$ cat config.mk
export PLATFORM = asap7
export DESIGN_NAME = uart_tx_tick
export DESIGN_NICKNAME = d
export VERILOG_FILES = /design/src/rtl/uart_pkg.sv /design/src/rtl/uart_tx_tick.sv
export SDC_FILE = /design/constraint.sdc
export NUM_CORES = 1
export LEC_CHECK = 0
export BUFFER_PORTS_ARGS = -buffer_cell BUFx4_ASAP7_75t_R
export CAP_MARGIN = 10
export CORE_UTILIZATION = 56
export CORNER = TC
export DETAILED_ROUTE_END_ITERATION = 16
export GPL_ROUTABILITY_DRIVEN = 0
export PLACE_DENSITY = 0.78
export SETUP_SLACK_MARGIN = 15.0
export SYNTH_ARGS = -nofsm -noshare
export SYNTH_HDL_FRONTEND = slang
export SYNTH_SLANG_ARGS = --single-unit
$ cat constraint.sdc
# times in ps, capacitances in fF
create_clock -name sys_clk -period 260 [get_ports sys_clk]
set_clock_uncertainty 10 [all_clocks]
set_input_delay 26 -clock sys_clk [delete_from_list [all_inputs] [get_ports sys_clk]]
set_output_delay 26 -clock sys_clk [all_outputs]
set_load 10 [all_outputs]
$ cat src/rtl/uart_pkg.sv
// Shared types and helpers for the tick-driven UART transmitter.
package uart_pkg;

    typedef enum logic [2:0] {
        S_IDLE,
        S_ARM,
        S_START,
        S_DATA,
        S_PARITY,
        S_STOP
    } uart_state_t;

    localparam int PARITY_NONE = 0;
    localparam int PARITY_ODD  = 1;
    localparam int PARITY_EVEN = 2;

    localparam int MAX_DATA_W = 9;

    // Zero-extended inputs do not change the result, so one width serves every DATA_W.
    function automatic logic parity_bit(input logic [MAX_DATA_W-1:0] data, input int mode);
        logic w_xor;
        w_xor = ^data;
        return (mode == PARITY_ODD) ? ~w_xor : w_xor;
    endfunction

endpackage

$ cat src/rtl/uart_tx_tick.sv
// UART transmitter advancing one bit per tick_en pulse: start, LSB-first data,
// optional parity, STOP_BITS stop bits. Handshake via tx_valid/tx_ready.
module uart_tx_tick
    import uart_pkg::*;
#(
    parameter int DATA_W    = 8,
    parameter int PARITY    = 0,
    parameter int STOP_BITS = 1
) (
    input  logic              sys_clk,
    input  logic              sys_rst_n,
    input  logic              tick_en,
    input  logic [DATA_W-1:0] tx_data,
    input  logic              tx_valid,
    output logic              tx_ready,
    output logic              tx,
    output logic              tx_busy,
    output logic              tx_done
);

    localparam logic [3:0] LAST_IDX  = 4'(DATA_W - 1);
    localparam logic       LAST_STOP = 1'(STOP_BITS - 1);

    uart_state_t       r_state;
    uart_state_t       w_state_next;
    logic              r_tx;
    logic              w_tx_next;
    logic [DATA_W-1:0] r_shift;
    logic [DATA_W-1:0] w_shift_next;
    logic              r_par;
    logic              w_par_next;
    logic [3:0]        r_idx;
    logic [3:0]        w_idx_next;
    logic              r_stop_cnt;
    logic              w_stop_cnt_next;
    logic              r_done;
    logic              w_done_next;
    logic              w_ready;

    assign w_ready  = (r_state == S_IDLE) && sys_rst_n;
    assign tx_ready = w_ready;
    assign tx       = r_tx;
    assign tx_busy  = (r_state != S_IDLE);
    assign tx_done  = r_done;

    always_ff @(posedge sys_clk) begin
        if (!sys_rst_n) begin
            r_state    <= S_IDLE;
            r_tx       <= 1'b1;
            r_shift    <= '0;
            r_par      <= 1'b0;
            r_idx      <= '0;
            r_stop_cnt <= 1'b0;
            r_done     <= 1'b0;
        end else begin
            r_state    <= w_state_next;
            r_tx       <= w_tx_next;
            r_shift    <= w_shift_next;
            r_par      <= w_par_next;
            r_idx      <= w_idx_next;
            r_stop_cnt <= w_stop_cnt_next;
            r_done     <= w_done_next;
        end
    end

    // The shift register is consumed from bit 0, so the line always takes r_shift[0].
    always_comb begin
        w_state_next    = r_state;
        w_tx_next       = r_tx;
        w_shift_next    = r_shift;
        w_par_next      = r_par;
        w_idx_next      = r_idx;
        w_stop_cnt_next = r_stop_cnt;
        w_done_next     = 1'b0;

        case (r_state)
            S_IDLE: begin
                if (tx_valid && w_ready) begin
                    w_shift_next = tx_data;
                    w_par_next   = parity_bit(MAX_DATA_W'(tx_data), PARITY);
                    w_state_next = S_ARM;
                end
            end
            S_ARM: begin
                if (tick_en) begin
                    w_state_next = S_START;
                    w_tx_next    = 1'b0;
                end
            end
            S_START: begin
                if (tick_en) begin
                    w_state_next = S_DATA;
                    w_tx_next    = r_shift[0];
                    w_shift_next = r_shift >> 1;
                    w_idx_next   = '0;
                end
            end
            S_DATA: begin
                if (tick_en) begin
                    if (r_idx < LAST_IDX) begin
                        w_tx_next    = r_shift[0];
                        w_shift_next = r_shift >> 1;
                        w_idx_next   = r_idx + 4'd1;
                    end else if (PARITY != PARITY_NONE) begin
                        w_state_next = S_PARITY;
                        w_tx_next    = r_par;
                    end else begin
                        w_state_next    = S_STOP;
                        w_tx_next       = 1'b1;
                        w_stop_cnt_next = 1'b0;
                    end
                end
            end
            S_PARITY: begin
                if (tick_en) begin
                    w_state_next    = S_STOP;
                    w_tx_next       = 1'b1;
                    w_stop_cnt_next = 1'b0;
                end
            end
            S_STOP: begin
                if (tick_en) begin
                    if (r_stop_cnt == LAST_STOP) begin
                        w_state_next = S_IDLE;
                        w_tx_next    = 1'b1;
                        w_done_next  = 1'b1;
                    end else begin
                        w_stop_cnt_next = r_stop_cnt + 1'b1;
                    end
                end
            end
            default: begin
                w_state_next = S_IDLE;
                w_tx_next    = 1'b1;
            end
        endcase
    end

endmodule

Word level (Yosys, flattened, before mapping) --
Cells that the tools add are included.
Storage, ports and cells: bits in writable memories 0, register bits after elaboration 18, bits in latches 0, memories 0, output and inout bits 4, memory bits (read-only) 0, input bits 12
Cells by class: muxes and demuxes 32, eq/ne operators 14, $mul 0, div/mod/pow operators 0, order comparisons 1, bitwise logic cells 1, reductions and logical operators 13, add/sub/neg operators 2, shifts and indexed selects 0
Operator list (count):
- $mux 8 | 4
- $mux 3 | 8
- $pmux 8 s3 | 1
- $pmux 3 s6 | 1
- $ne 2x2->1 const B | 8
- $mux 1 | 12
- $mux 4 | 3
- $reduce_and 5->1 | 2
- $reduce_bool 3->1 | 3
- $pmux 4 s2 | 1
- $reduce_and 8->1 | 1
- $reduce_and 7->1 | 1
- $eq 3x2->1 const B | 2
- $eq 3x3->1 const B | 2
- $pmux 1 s6 | 1
- $add 4x1->4 const B | 1
- $lt 4x3->1 const B | 1
- $reduce_and 4->1 | 1
- $eq 3x1->1 const B | 1
- $logic_not 3->1 | 1
- $pmux 1 s3 | 1
- $reduce_and 3->1 | 1
- $logic_and 1x1->1 | 2
- $ne 2x1->1 const B | 1
- 3 further kinds | 3

Logic depth before layout (Yosys ltp) --
Gate-level depths: netlist (run 1).
depth in word-level cells 5, gate-level depth with buffers 7, mapped depth without buffers 5

Least setup slack after synthesis (run 1) --
Ideal clock, no wire load.
kind flip-flop to flip-flop, from register r_state[0], to register r_shift[0], data arrival time 219.1 ps, data required time 232.1 ps, setup slack 13.0 ps, buffers on the path 2, period minus slack after synthesis 247.0 ps, stages on the path, launching flop included 8, cells stage by stage DFFHQNx1 -> BUFx6f -> OR2x2 -> AND4x1 -> OA21x2 -> BUFx12f -> AND2x4 -> OA21x2
Between the ends: word-level cells in the longest chain between the ends 5
RTL lines:
- start, declared | RTL line uart_tx_tick.sv:24 | uart_state_t r_state;
- start signal, assigned | RTL line uart_tx_tick.sv:56 | r_state <= w_state_next;
- $logic_not 3->1 | RTL line uart_tx_tick.sv:40, uart_tx_tick.sv:76
- $logic_and 1x1->1 | RTL line uart_tx_tick.sv:40 | assign w_ready = (r_state == S_IDLE) && sys_rst_n;
- $logic_and 1x1->1 | RTL line uart_tx_tick.sv:78 | if (tx_valid && w_ready) begin
- $ne 2x1->1 (no source line)
- $reduce_and 5->1 (no source line)
- end signal, assigned | RTL line uart_tx_tick.sv:58 | r_shift <= w_shift_next;
- end, declared | RTL line uart_tx_tick.sv:28 | logic [DATA_W-1:0] r_shift;
Several ways; a longest one is shown, not always the timed one. A chain may end at the register's enable or synchronous reset.

Worst setup path in the final report (run 1) --
from register r_state[0], to register r_shift[7]
Same word-level chain as after synthesis.

==> metrics.txt, run 1 <==
status completed; post-layout min period around 240 ps; reg-to-reg startpoint r_state[0]; relative slew slack 0.853; Ant. Diodes 0; PortBufs 15; final hold violations 0; yosys warns 1; RSZ-0062 raised after global routing yes; syn nets 135; DRC viols 0; Pwr Density between 9000 and 10000 nW/µm²; Fmax ~4100 MHz; vias per inst approximately 6.2; cell depth of the worst hold path 2; global-route wire length before repair 471 µm; ys flop type DFFHQNx1; dominant cell type by area after synthesis DFFHQNx1; DR iter-0 viols 13; post-route cell area approximately 19 µm²; number of global-route vias before repair between 1000 and 1500; distinct cell type count after synthesis 25; Worst setup EP type flop; Die Ht ~7.1 µm; WS Path Type flop to flop; CTS buffer count 3; Inst Count DP 176; vias post-DR between 1000 and 1500; IO Pins 16; cells after synthesis approximately 120; share of cells above drive strength 1 0.436; flop-to-flop setup slack 17 ps; Critical Path AT about 270 ps; nets around 170; Syn Area/Cell about 0.12 µm²; P_leak approximately 0.019 µW; die width approximately 7 µm; critical-path maximum fanout 8; clock sink total 17; Fin Setup TNS 0 ps; area grow syn2layout 28.3%; root buffer cell BUFx2; CTS H-tree lvls 1; Reg clk slew, reported paths around 31 ps; Initial Util 0.591; Final Non-Filler Cells 192; Placement Cell Area between 15 and 20 µm²; fillcell total 120; CTS Hold Buffers Added 0; Total GRT Usage 0.0731; Startpoint Class flop; fin crit share 0.933; Final Worst Setup Slack roughly 17 ps; GR Overflow Total 0; post-route ant nets 0; worst-skew pair later-pin latency 45 ps; Finished Core Util 0.758; Final setup viols 0; max-cap viol count 0; Synth Register Bits 17; actual slew at the worst max-slew pin approximately 47 ps; largest net degree at the start of global routing 17; Req. time, crit path between 200 and 300 ps; Cell Rows 18; WL/cell about 1.5 µm; most frequent cell after synthesis DFFHQNx1; drt pass-1 iters 2; Die ar. 50.4 µm²; FF-to-FF path depth 6; final WL 282 µm; footprint of the multi-input gates roughly 8 µm²; CTS tree built; Yosys top cell area share 0.340; pre-CTS WS between 6 and 7 ps; sequential element share of the synthesized area 0.340; most frequent cells after synthesis 17 x DFFHQNx1, 15 x INVx1, 13 x AO21x1; clock buffer depth 2; Post-synth ARST share 0; reg2reg end r_shift[7]; Hold Path End tx_done; Area contributors post-synth DFFHQNx1 34%, OA21x2 8.4%, AO21x1 7.8%, AND3x1 7.2%, NOR2x1 5.4%; core box area about 25 µm²; max-slew violations 0; synthesized area approximately 15 µm²; maximum VDD drop 5.40 mV; Min-Delay Path Class primary input to flop; HP Start tick_en; Post-DP HPWL 195 µm; Reg area between 4 and 5 µm²
==> placed cells by master, fill, tap and decap left out, drive strengths merged <==
cell,instances
BUF,41
DFFHQN,17
INV,16
OA21,13
AO21,13
AND3,12
NOR2,9
AND2,9
NAND2,6
AND4,4
OR3,3
AOI21,3
AO221,2
OR4,2
AND5,1
AO32,1
OR2,1
OA211,1
AOI211,1
OR5,1
==> cell type report <==
type                       count  area share
clock buffer                   4      0.0156
inverter                      16      0.0382
multi-input combinational     82       0.429
sequential                    17       0.266
tap                           36      0.0561
timing repair buffer          37       0.195
==> what timing repair did <==
item	CTS	global route
setup endpoints to repair	11	12
setup buffers	3	8
gates resized for setup	4	1
pin swaps	0	8
hold endpoints to repair	0	0
gates cloned	1	0
==> flip-flops by register name, indices dropped and copies added (netlist names) <==
register and count:
tx 1, r_idx 4, r_shift 8, r_state 3
tx_done 1
==> worst max-delay path by stage <==
stage / endpoint / cells after the start / startpoint / slack, ps
finish: r_shift[7] / 6 / r_state[0] / 17
floorplan: r_shift[0] / 7 / r_state[0] / 13
detailed placement: r_shift[7] / 5 / r_state[0] / 7
global placement: r_shift[7] / 5 / r_state[0] / 11
global route: r_shift[1] / 6 / r_state[0] / 13
CTS: tx_ready / 3 / r_state[2] / 16
==> worst max-delay path, cell delays in order, from the launching register on <==
cell,delay (ps)
DFFHQNx1,61
BUFx3,23
OR2x2,19
AND4x1,35
OA21x2,37
AND3x1,28
OA21x2,22
==> layer usage <==
layer  wire length [µm]  global-route usage
M6                    0                   0
M2                  109               0.166
M7                    0                   0
M4                   30              0.0250
M3                  136               0.148
M5                    6              0.0162
==> stage by stage <==
stage               total power (µW)  hold slack [ps]
finish                           181             7.57
global route                     185             6.15
CTS                              177             8.26
detailed placement               137             61.6
global placement                 137             61.9
floorplan                        127             17.9
==> report_power, final <==
part | internal, µW | switching [µW]
Clock | 15.7 | 25.4
Combinational | 27.5 | 27.0
Sequential | 82.5 | 2.46
Total | 126 | 54.9
==> cells by family after synthesis <==
| group | synth area share |
|---|---|
| AND/OR/NAND/NOR | 0.306 |
| AO/OA/AOI/OAI | 0.234 |
| buffers and inverters | 0.120 |
| flip-flops | 0.340 |
(Power assumes the default switching activity.)
==> run 2: changes to the inputs <==
BUFFER_PORTS_ARGS = -buffer_cell BUFx2_ASAP7_75t_R   (was -buffer_cell BUFx4_ASAP7_75t_R)
==> metrics.txt, run 2 (same netlist as run 1, synthesis figures left out) <==
IO Pins 16 (unchanged); clock buffer depth 2 (unchanged); max-slew violations 0 (unchanged); Post-DP HPWL 191 µm (-1.6%); post-route ant nets 0 (unchanged); WL M2 111 µm (+1.8%); Slowest-stage cell, CP DFFHQNx1; Cell Rows 18 (unchanged); nets 167 (-1.2%); final WL 285 µm (+1.1%); post-route cell area 18.2 µm² (-2.7%); Fmax 4130 MHz (+0.20%); largest net degree at the start of global routing 17 (unchanged); clock sink total 17 (unchanged); RSZ-0062 raised after global routing yes; CP startpoint r_state[0]; Comb pwr share 0.290 (-0.012); root buffer cell BUFx2; Reg area 4.97 µm² (unchanged); Post-Route Hold Slack 4.59 ps (-2.98 ps); Req. time, crit path 284 ps (-4 ps); Fin Setup TNS 0 ps (unchanged); Total GRT Usage 0.0687 (-0.00443); PortBufs 15 (unchanged); die width 7.10 µm (unchanged); critical-path cell list BUFx3 > OR2x2 > AND4x1 > OA21x2 > AND3x1 > OA21x2; footprint of the multi-input gates 8.03 µm² (unchanged); Die Ht 7.10 µm (unchanged); Pwr Density 9700 nW/µm² (+0.45%); fin crit share 0.931 (-0.00183); Final setup viols 0 (unchanged); max-cap viol count 0 (unchanged); Most common cell on crit path OA21x2; critical-path maximum fanout 8 (unchanged); Ant. Diodes 0 (unchanged); Final Worst Setup Slack 17.9 ps (+0.476 ps); core box area 24.7 µm² (unchanged); pre-CTS WS -2.75 ps (-9.60 ps); reg-to-reg startpoint r_state[0]; Worst setup EP type flop; CTS Hold Buffers Added 0 (unchanged); worst-skew pair later-pin latency 45 ps (about the same); vias per inst 6.22 (+0.80%); Biggest register r_shift; area grow syn2layout 24.8%; CTS tree built; post-layout min period 242 ps (-0.476 ps); CP max stage delay 59 ps (about the same); CTS H-tree lvls 1 (unchanged); M4 routed WL 25 µm (-17%); Critical Path AT 266 ps (-4 ps); HP Start tx_data[7]; overall power 176 µW (-2.3%); Placement Cell Area 16.6 µm² (-3.4%); number of global-route vias before repair 1017 (-7.1%); status completed; Reg clk slew, reported paths 31 ps (about the same); Min-Delay Path Class primary input to flop; sw power 53.5 µW (-2.5%); actual slew at the worst max-slew pin 50.1 ps (+3.13 ps); max reg flops 8 (unchanged); P_leak 0.0183 µW (-4.7%); GR Overflow Total 0 (unchanged); internal power 123 µW (-2.2%); WL/cell 1.50 µm (+2.1%); DRC viols 0 (unchanged); fillcell total 122 (+1.7%); maximum VDD drop 4.15 mV (-23%); most frequent cells in the layout 17 x BUFx2, 17 x BUFx3, 16 x DFFHQNx1; final hold violations 0 (unchanged); DR iter-0 viols 11 (-2); Initial Util 0.591 (unchanged); drt pass-1 iters 2 (unchanged); Startpoint Class flop; Net Sw Frac 0.303 (-0.000512); Largest regs r_shift x8, r_idx x4, r_state x3; Clock power frac 0.228 (about the same); vias post-DR 1182 (-0.25%); global-route wire length before repair 444 µm (-5.7%); register share of total power 0.482 (+0.012); WL M3 141 µm (+3.7%); relative slew slack 0.844 (-0.00979); CTS buffer count 3 (unchanged); Die ar. 50.4 µm² (unchanged); share of cells above drive strength 1 0.429 (-0.00733); WS Path Type flop to flop
==> run 2: changes by cell type in the layout (fill, tap and decap cells not counted), sizes merged <==
cell / change
BUF: -2
==> run 2: power groups by stage <==
stage / Sequential [µW] / Combinational, µW / Clock, µW
finish: 85.0 / 51.2 / 40.2
global route: 85.2 / 53.1 / 42.3
CTS: 85.1 / 48.8 / 40.0
detailed placement: 89.2 / 45.1 / 0
global placement: 89.1 / 44.7 / 0
floorplan: 88.7 / 38.4 / 0
==> run 2: path summary, 6_finish.rpt <==
check,slack [ps],to,cells after the start
max reg2reg,18,r_shift[7],6
max,18,r_shift[7],6
min reg2reg,65,r_idx[1],2
min,5,r_shift[7],3
==> run 2: what timing repair did <==
item                                    in CTS  in global routing
pin swaps                                    1                  5
setup buffers                                4                  6
endpoints found under the setup margin      10                 12
resized for setup                            4                  4
hold endpoints to repair                     0                  0
gates cloned                                 1                  0
==> run 2: through the flow <==
step                cells  utilization
CTS                   184        0.709
global placement      175        0.674
floorplan             123            -
finish                190        0.738
detailed placement    175        0.674
global route          190        0.738
==> run 2: area by class of cell <==
| cell class | instances | area share |
|---|---|---|
| multi-input cells | 82 | 0.442 |
| clock buffers | 4 | 0.0160 |
| repair buffers | 35 | 0.172 |
| flip-flops and latches | 17 | 0.273 |
| inverters | 16 | 0.0393 |
| well taps | 36 | 0.0577 |
==> run 2: critical path, delay by kind of cell (launching register included) <==
family	cells	cell delay, ps
buffers and inverters	1	22
DFF	1	59
and+or+nand+nor	3	79
AOI/OAI and AO/OA	2	58
==> run 2: metal layers <==
| metal | up-vias | global-route usage | share of wire |
|---|---|---|---|
| M7 | - | 0 | 0 |
| M4 | 12 | 0.0250 | 0.088 |
| M6 | 0 | 0 | 0 |
| M3 | 73 | 0.139 | 0.49 |
| M5 | 0 | 0.0162 | 0.021 |
| M2 | 616 | 0.154 | 0.39 |
| M1 | 481 | - | - |
